--- config.mk ---
export PLATFORM = ihp-sg13g2
export DESIGN_NAME = uart_rx_buffer
export DESIGN_NICKNAME = d
export VERILOG_FILES = /design/src/rtl/uart_pkg.sv /design/src/rtl/uart_rx_fifo.sv /design/src/rtl/uart_rx_buffer.sv
export SDC_FILE = /design/constraint.sdc
export NUM_CORES = 1
export LEC_CHECK = 0
export BUFFER_PORTS_ARGS = -buffer_cell sg13g2_buf_2
export CAP_MARGIN = 15
export CELL_PAD_IN_SITES_DETAIL_PLACEMENT = 0
export CELL_PAD_IN_SITES_GLOBAL_PLACEMENT = 2
export CORE_MARGIN = 24
export CORE_UTILIZATION = 44
export CTS_BUF_LIST = sg13g2_buf_8
export DETAILED_ROUTE_END_ITERATION = 7
export PLACE_DENSITY = 0.88
export SETUP_SLACK_MARGIN = 0.02
export SKIP_CTS_REPAIR_TIMING = 1
export SLEW_MARGIN = 20
export SYNTH_ARGS = -nofsm -noshare
export SYNTH_HDL_FRONTEND = slang
export SYNTH_SLANG_ARGS = --single-unit
--- constraint.sdc ---
create_clock -name Clk -period 1.9 [get_ports Clk]
set_input_delay 0.095 -clock Clk [delete_from_list [all_inputs] [get_ports Clk]]
set_output_delay 0.095 -clock Clk [all_outputs]
set_load 0.02 [all_outputs]
--- src/rtl/uart_pkg.sv ---
// Shared definitions for the UART receive buffer: frame/data widths,
// the stored entry layout and the odd-parity check helper.
package uart_pkg;

    localparam int UART_DATA_W  = 8;
    localparam int UART_FRAME_W = 9;

    // One stored entry: parity-error flag above the received data byte.
    typedef struct packed {
        logic                   parity_err;
        logic [UART_DATA_W-1:0] data;
    } rx_entry_t;

    // Odd parity: the nine frame bits must XOR to 1, anything else is an error.
    function automatic logic frame_parity_err(input logic [UART_FRAME_W-1:0] frame);
        return ~^frame;
    endfunction

endpackage

--- src/rtl/uart_rx_fifo.sv ---
// First-word-fall-through FIFO of rx_entry_t.
// Pointers carry one extra wrap bit so full and empty are told apart by
// comparing the MSB and the index bits; occupancy is the pointer difference.
// A push is accepted when full only if a pop happens in the same cycle.
// The head entry is read combinationally and masked to zero while empty.
module uart_rx_fifo
    import uart_pkg::*;
#(
    parameter int DEPTH = 8
) (
    input  logic                     Clk,
    input  logic                     Rst,
    input  logic                     wr_en,
    input  rx_entry_t                wr_entry,
    input  logic                     rd_en,
    output rx_entry_t                rd_entry,
    output logic                     rd_valid,
    output logic                     full,
    output logic [$clog2(DEPTH):0]   count,
    output logic                     push,
    output logic                     pop
);

    localparam int AW = $clog2(DEPTH);

    rx_entry_t       mem [DEPTH];
    logic [AW:0]     wr_ptr_reg;
    logic [AW:0]     rd_ptr_reg;
    logic [AW:0]     wr_ptr_next;
    logic [AW:0]     rd_ptr_next;
    logic [AW-1:0]   wr_idx;
    logic [AW-1:0]   rd_idx;
    logic            empty;

    assign wr_idx = wr_ptr_reg[AW-1:0];
    assign rd_idx = rd_ptr_reg[AW-1:0];

    // Flag decode from the wrap bit and the index bits.
    assign empty = (wr_ptr_reg == rd_ptr_reg);
    assign full  = (wr_ptr_reg[AW] != rd_ptr_reg[AW]) && (wr_idx == rd_idx);
    assign count = wr_ptr_reg - rd_ptr_reg;

    assign rd_valid = !empty;
    assign pop      = rd_en && !empty;
    assign push     = wr_en && (!full || pop);

    // Head entry with no added latency; zero when nothing is stored.
    assign rd_entry = empty ? '0 : mem[rd_idx];

    // Pointer advance for accepted pushes and pops.
    always_comb begin
        wr_ptr_next = wr_ptr_reg;
        rd_ptr_next = rd_ptr_reg;
        if (push) begin
            wr_ptr_next = wr_ptr_reg + 1'b1;
        end
        if (pop) begin
            rd_ptr_next = rd_ptr_reg + 1'b1;
        end
    end

    // Pointer registers; reset discards every stored entry.
    always_ff @(posedge Clk or posedge Rst) begin
        if (Rst) begin
            wr_ptr_reg <= '0;
            rd_ptr_reg <= '0;
        end else begin
            wr_ptr_reg <= wr_ptr_next;
            rd_ptr_reg <= rd_ptr_next;
        end
    end

    // Storage write; contents are never reset, the empty mask hides stale data.
    always_ff @(posedge Clk) begin
        if (push) begin
            mem[wr_idx] <= wr_entry;
        end
    end

endmodule

--- src/rtl/uart_rx_buffer.sv ---
// Receive buffer behind a UART receiver: checks odd parity on each frame,
// queues {parity_err, data} in a FWFT FIFO, and keeps a sticky overflow
// flag plus saturating dropped-frame and parity-error counters.
// ClrCnt wins over any same-cycle increment or overflow set.
module uart_rx_buffer
    import uart_pkg::*;
#(
    parameter int DEPTH = 8,
    parameter int CNT_W = 8
) (
    input  logic                        Clk,
    input  logic                        Rst,
    input  logic [UART_FRAME_W-1:0]     RxFrame,
    input  logic                        RxFrameValid,
    output logic [UART_DATA_W-1:0]      RdData,
    output logic                        RdParityErr,
    output logic                        RdValid,
    input  logic                        RdReady,
    output logic [$clog2(DEPTH):0]      Count,
    output logic                        Full,
    output logic                        Overflow,
    output logic [CNT_W-1:0]            OverflowCnt,
    output logic [CNT_W-1:0]            ParityErrCnt,
    input  logic                        ClrCnt
);

    localparam logic [CNT_W-1:0] CNT_MAX = {CNT_W{1'b1}};

    rx_entry_t          wr_entry;
    rx_entry_t          rd_entry;
    logic               push;
    logic               pop;
    logic               drop;
    logic               overflow_reg;
    logic               overflow_next;
    logic [CNT_W-1:0]   overflow_cnt_reg;
    logic [CNT_W-1:0]   overflow_cnt_next;
    logic [CNT_W-1:0]   parity_cnt_reg;
    logic [CNT_W-1:0]   parity_cnt_next;

    assign wr_entry.parity_err = frame_parity_err(RxFrame);
    assign wr_entry.data       = RxFrame[UART_DATA_W-1:0];

    uart_rx_fifo #(
        .DEPTH (DEPTH)
    ) u_fifo (
        .Clk      (Clk),
        .Rst      (Rst),
        .wr_en    (RxFrameValid),
        .wr_entry (wr_entry),
        .rd_en    (RdReady),
        .rd_entry (rd_entry),
        .rd_valid (RdValid),
        .full     (Full),
        .count    (Count),
        .push     (push),
        .pop      (pop)
    );

    // A frame is dropped only when it was offered but the FIFO refused it.
    assign drop = RxFrameValid && !push;

    assign RdData      = rd_entry.data;
    assign RdParityErr = rd_entry.parity_err;

    assign Overflow     = overflow_reg;
    assign OverflowCnt  = overflow_cnt_reg;
    assign ParityErrCnt = parity_cnt_reg;

    // Next state of the sticky flag and the saturating counters.
    always_comb begin
        overflow_next     = overflow_reg;
        overflow_cnt_next = overflow_cnt_reg;
        parity_cnt_next   = parity_cnt_reg;
        if (ClrCnt) begin
            overflow_next     = 1'b0;
            overflow_cnt_next = '0;
            parity_cnt_next   = '0;
        end else begin
            if (drop) begin
                overflow_next = 1'b1;
                if (overflow_cnt_reg != CNT_MAX) begin
                    overflow_cnt_next = overflow_cnt_reg + 1'b1;
                end
            end
            if (push && wr_entry.parity_err && (parity_cnt_reg != CNT_MAX)) begin
                parity_cnt_next = parity_cnt_reg + 1'b1;
            end
        end
    end

    // Error status registers.
    always_ff @(posedge Clk or posedge Rst) begin
        if (Rst) begin
            overflow_reg     <= 1'b0;
            overflow_cnt_reg <= '0;
            parity_cnt_reg   <= '0;
        end else begin
            overflow_reg     <= overflow_next;
            overflow_cnt_reg <= overflow_cnt_next;
            parity_cnt_reg   <= parity_cnt_next;
        end
    end

endmodule

==> flow_metrics.tcl, run 1 <==
set metrics [dict create \
    ant_nets 0 \
    metal2_length_mm 7.81 \
    synth_cells 397 \
    worstMarginPinSlew_ns 0.364 \
    peakVddDrop_v 0.00815 \
    cts_made_buffers 17 \
    drtIter0Drc 130 \
    coreArea_sq_um 19900 \
    hpwlAfterDp_mm 11.4 \
    drv_fanout 1 \
    clkLatencyLatePin_ns 0.23 \
    nWellTaps 0 \
    finClkSkew_ns 0.00428 \
    status "finished, violations left" \
    rsz0062_at_grt "no" \
    hold_path.class "in -> reg" \
    rows 37 \
    fin_crit_ns 1.77 \
    drc 0 \
    drv_slew 0 \
    wl_per_cell_um 27.5 \
    overflow 0 \
    ioPinCount 46 \
    clock-sinks 97 \
    cp-end-kind "output port" \
    synth-seq-cells 97 \
    max_freq_mhz 566 \
    dieWidth_um 191 \
    final.setup.tns_ns 0 \
    fin_nets 544 \
    reg2regPathDepth 7 \
    clock_path_buffers 2 \
    synthToLayoutAreaGrowth_pct 12.7 \
    synth_area_sq_um 8980 \
    critPathMaxFanout 8 \
    grt_pass1_vias 3417 \
    die-area_sq_um 36400 \
    yosys_warnings 1 \
    antenna_cells 0 \
    max-cap-violations 0 \
    setup_viol 0 \
    max_flop_register "u_fifo.mem" \
    antenna_found_initial 0 \
    grt_pass1_wl_mm 23.4 \
    cts_tree "done" \
    avgViaCountPerCell 5.90 \
    powerDensity_nw_per_um2 810 \
    worstSetupPathType "reg -> out" \
    violations "max-fanout violations" \
    grt_use_total 0.0571 \
    wl_metal4_um 153 \
    drt_pass1_iterations 4 \
    grt_max_degree 17 \
    vias 3205 \
    arrival_ns 1.67 \
    hold_viol 0 \
    p_leak_nw 670 \
    wl_metal3_mm 6.96 \
    fillCellCount 1105 \
    port_buffers 45 \
    synth.distinct_cells 31 \
    h-tree-depth 4 \
    synth_area_per_cell_sq_um 22.6 \
    ys_seq_area_frac 0.529 \
    maxSlewHeadroom 0.855 \
    layout_commonest_cell "dfrbpq_1" \
    required_ns 1.80 \
    clkTransAtPathRegs_ns 0.03 \
    place_congestion 0.505 \
    drive_gt1_frac 0.131 \
    start_util 0.451 \
    dieHeight_um 191 \
    start_kind "flip-flop" \
    post-route-period-util 0.931 \
    mostFrequentLayoutCells "97 x dfrbpq_1, 76 x mux2_1, 72 x tiehi" \
    cts_root_buffer "buf_8" \
    largest_register_ffs 72 \
    whs_path_depth 2 \
    totalWireLength_mm 14.9 \
    power_w 0.00820 \
]
## routing by layer
layer | GRT usage | share of wire
Metal3 | 0.0933 | 0.47
Metal4 | 0 | 0.010
Metal2 | 0.140 | 0.52
Metal5 | 0 | 0
## cell families after synthesis
group	count (synthesis)	share of synthesized area
buf+inv	51	0.0673
xor+xnor	24	0.0388
simple gates	97	0.0970
flops	97	0.529
mux	94	0.230
compound gates	33	0.0374
other cells	1	0.000808
## layout make-up
cell class	count	area, sq um	area share
multi-input cells	248	3620	0.357
inverters	13	72.6	0.00717
clock inverters	15	81.6	0.00806
clock buffers	17	401	0.0396
repair buffers	81	677	0.0668
tie cells	72	523	0.0516
flip-flops and latches	97	4750	0.469
## Yosys cell counts
| library cell | n | area [sq um] |
|---|---|---|
| buf_1 | 8 | 58.1 |
| nor2_1 | 20 | 145 |
| and2_2 | 1 | 10.9 |
| a221oi_1 | 3 | 43.5 |
| a21o_1 | 4 | 50.8 |
| tiehi | 1 | 7.26 |
| and3_1 | 4 | 50.8 |
| and4_1 | 4 | 58.1 |
| nand3_1 | 7 | 63.5 |
| mux4_1 | 18 | 686 |
| a21oi_2 | 1 | 14.5 |
| buf_16 | 1 | 45.4 |
| o21ai_1 | 3 | 27.2 |
| a21oi_1 | 22 | 200 |
| mux2_1 | 76 | 1380 |
| buf_8 | 8 | 189 |
| inv_1 | 12 | 65.3 |
| nand2_1 | 15 | 109 |
| xor2_1 | 4 | 58.1 |
| nor3_1 | 10 | 90.7 |
| nand4_1 | 7 | 76.2 |
| dfrbpq_1 | 97 | 4750 |
| buf_4 | 9 | 131 |
| nor2b_1 | 15 | 136 |
| nand2b_1 | 3 | 27.2 |
| nor2_2 | 2 | 21.8 |
| buf_2 | 12 | 109 |
| and2_1 | 8 | 72.6 |
| or2_1 | 1 | 9.07 |
| inv_2 | 1 | 7.26 |
| xnor2_1 | 20 | 290 |
## path summary, 6_finish.rpt
| check | start | endpoint | slack, ns |
|---|---|---|---|
| setup / recovery | u_fifo.rd_ptr_reg[0]$_DFFE_PP0P_ | RdData[7] | 0.13 |
| setup reg to reg | u_fifo.wr_ptr_reg[3]$_DFFE_PP0P_ | u_fifo.mem[7][6]$_DFFE_PP_ | 0.27 |
| max in group asynchronous | Rst | ParityErrCnt[0]$_DFFE_PP0P_ | 1.17 |
| hold reg to reg | u_fifo.wr_ptr_reg[3]$_DFFE_PP0P_ | u_fifo.wr_ptr_reg[3]$_DFFE_PP0P_ | 0.29 |
| min in group asynchronous | Rst | u_fifo.wr_ptr_reg[0]$_DFFE_PP0P_ | 0.20 |
| hold / removal | ClrCnt | Overflow$_DFFE_PP0P_ | 0.01 |
## worst max-delay path, stage by stage (launching register included)
cell and delay (ns):
dfrbpq_1 0.20, buf_1 0.23, buf_1 0.37, mux4_1 0.34, nor2b_1 0.09, a21oi_1 0.07, nor2_1 0.04, buf_2 0.11
## power by group
| group | total [W] | switching, W | internal, W |
|---|---|---|---|
| Combinational | 0.00272 | 0.00124 | 0.00149 |
| Sequential | 0.00427 | 0.000328 | 0.00395 |
| Clock | 0.00120 | 0.000524 | 0.000676 |
## metrics by stage
| stage | cell area (sq um) | std cells | hold slack [ns] | util | setup WS [ns] |
|---|---|---|---|---|---|
| final | 10100 | 543 | 0.0121 | 0.508 | 0.132 |
| after global placement | 9640 | 511 | 0.248 | 0.484 | 0.251 |
| after global routing | 10100 | 543 | 0.0105 | 0.508 | 0.0329 |
| after detailed placement | 9640 | 511 | 0.247 | 0.484 | 0.265 |
| after floorplan | 9500 | 468 | 0.266 | - | 0.550 |
| after CTS | 10100 | 543 | -0.000423 | 0.508 | 0.117 |
Note: power is estimated with default switching activity, not from simulation.
==> run 2, diff against run 1 <==
==> constraint.sdc (replaced) <==
create_clock -name Clk -period 1.9 [get_ports Clk]
set_input_delay 0.095 -clock Clk [delete_from_list [all_inputs] [get_ports Clk]]
set_output_delay 0.095 -clock Clk [all_outputs]
set_load 0.1 [all_outputs]
==> run 2 against run 1 <==
The flow still finishes with violations (max-fanout violations). Sequential power about the same. Power up 23%. Clock power about the same. Register-to-register slack worse by 0.04 ns. Core utilization up 1.6 points. Worst hold slack better by 0.052 ns. Critical path type unchanged. Largest cell class unchanged. Clock skew down 0.00058 ns. Highest routed layer unchanged. Cell area up 3.1%. Sequential cell count unchanged. Largest power group is now combinational cells. Setup slack better by 0.027 ns. Cell count up 0.18%.
==> flow_metrics.tcl, run 2 (synthesis results as in run 1) <==
set metrics [dict create \
    status "finished, violations left" \
    violations "max-fanout violations" \
    ant_nets 0 \
    powerDensity_nw_per_um2 963 \
    peakVddDrop_v 0.0108 \
    crit_buf_inv 3 \
    clock-sinks 97 \
    ioPinCount 46 \
    rsz0062_at_grt "no" \
    max-cap-violations 0 \
    die-area_sq_um 36400 \
    start_kind "flip-flop" \
    drt_pass1_iterations 4 \
    wl_per_cell_um 28.2 \
    drv_slew 0 \
    totalWireLength_mm 15.3 \
    r2r_slack_ns 0.23 \
    clkLatencyLatePin_ns 0.23 \
    critPathTopFamily "buffers and inverters" \
    fin_crit_ns 1.74 \
    grt_use_total 0.0592 \
    vias 3195 \
    avgViaCountPerCell 5.87 \
    fillCellCount 1087 \
    grt_pass1_vias 3515 \
    dieWidth_um 191 \
    worstReg2RegStart "u_fifo.wr_ptr_reg[3]$_DFFE_PP0P_" \
    critPathSlowestCell "dfrbpq_1" \
    cts_root_buffer "buf_8" \
    setup_viol 0 \
    antenna_cells 0 \
    holdPathEnd "Overflow$_DFFE_PP0P_" \
    drive_gt1_frac 0.138 \
    arrival_ns 1.65 \
    overflow 0 \
    grt_pass1_wl_mm 24.2 \
    worst_path_largest_cell_delay_ns 0.29 \
    clkTransAtPathRegs_ns 0.03 \
    drtIter0Drc 112 \
    post-route-util 0.524 \
    max_freq_mhz 574 \
    crit_chain "buf_1 -> buf_2 -> mux4_1 -> nor2b_1 -> a21oi_1 -> nor2_1 -> buf_2" \
    mostFrequentLayoutCells "97 x dfrbpq_1, 76 x mux2_1, 72 x tiehi" \
    p_leak_nw 661 \
    nWellTaps 0 \
    finClkSkew_ns 0.00370 \
    largest_register_ffs 72 \
    layout_commonest_cell "dfrbpq_1" \
    hold_path.startpoint "RxFrameValid" \
    rr_endpoint "u_fifo.mem[7][8]$_DFFE_PP_" \
    whs_path_depth 3 \
    multi_input_comb_area_sq_um 3620 \
    dieHeight_um 191 \
    synthToLayoutAreaGrowth_pct 16.2 \
    final.setup.tns_ns 0 \
    worstSetupPathType "reg -> out" \
    clock_path_buffers 2 \
    max_flop_register "u_fifo.mem" \
    start_util 0.451 \
    post-route-period-util 0.917 \
    rows 37 \
    seq_area_sq_um 4750 \
    coreArea_sq_um 19900 \
    fin_nets 545 \
    hold_viol 0 \
    cp-end-kind "output port" \
    cts_made_buffers 17 \
    drc 0 \
    maxSlewHeadroom 0.822 \
    worstMarginPinSlew_ns 0.446 \
    port_buffers 45 \
    cp_common_cell "buf_2" \
    reg2regPathDepth 7 \
    h-tree-depth 4 \
    antenna_found_initial 0 \
    cts_tree "done" \
    grt_max_degree 17 \
    place_inst 511 \
    drv_fanout 1 \
    place_congestion 0.502 \
    hold_path.class "in -> reg" \
    critPathMaxFanout 8 \
    hpwlAfterDp_mm 11.4 \
    required_ns 1.80 \
    stdcell_count 544 \
]
run 2: changes by cell type in the layout (fill, tap and decap cells not counted), sizes merged:
cell,previous run,this run
dlygate4sd3,0,1
run 2: power by group:
part           internal [W]  switching, W  total (W)
Combinational       0.00212       0.00243    0.00455
Sequential          0.00395      0.000341    0.00429
Clock              0.000676      0.000537    0.00121
Total               0.00674       0.00331     0.0101
run 2: how the worst max path moves through the flow:
stage / to / startpoint / slack (ns) / cells past startpoint
finish: RdData[6] / u_fifo.rd_ptr_reg[0]$_DFFE_PP0P_ / 0.16 / 7
global route: RdData[6] / u_fifo.rd_ptr_reg[0]$_DFFE_PP0P_ / 0.04 / 6
CTS: RdData[0] / u_fifo.rd_ptr_reg[0]$_DFFE_PP0P_ / 0.11 / 6
detailed placement: u_fifo.mem[7][1]$_DFFE_PP_ / u_fifo.wr_ptr_reg[3]$_DFFE_PP0P_ / 0.23 / 7
global placement: u_fifo.mem[7][7]$_DFFE_PP_ / u_fifo.wr_ptr_reg[3]$_DFFE_PP0P_ / 0.23 / 7
floorplan: RdData[2] / u_fifo.rd_ptr_reg[0]$_DFFE_PP0P_ / 0.36 / 5
run 2: routing by layer:
layer   wire [um]  track usage
Metal5          0            0
Metal4        125            0
Metal3       7070       0.0993
Metal2       8130        0.142
run 2: worst reg2reg max path, stage by stage (launching register included):
cell and delay (ns):
dfrbpq_1 0.20, xnor2_1 0.20, nor2_2 0.14, nand4_1 0.07, and2_1 0.17, and4_1 0.30
buf_1 0.26, mux2_1 0.22
run 2: through the flow:
step | hold slack (ns) | total power [W] | worst slack (ns) | instance area (sq um)
floorplan | 0.266 | 0.00755 | 0.356 | 9500
global placement | 0.250 | 0.00886 | 0.232 | 9940
detailed placement | 0.250 | 0.00889 | 0.230 | 9940
CTS | -0.00245 | 0.0101 | 0.107 | 10400
global route | 0.0539 | 0.0105 | 0.0430 | 10400
finish | 0.0636 | 0.0101 | 0.159 | 10400
run 2: final cells by class:
type                    instances  share of cell area
clock inverters                15             0.00782
clock buffers                  17              0.0384
tie cells                      72              0.0501
inverters                      13             0.00695
repair buffers                 82              0.0949
multi-input cells             248               0.347
flip-flops and latches         97               0.455
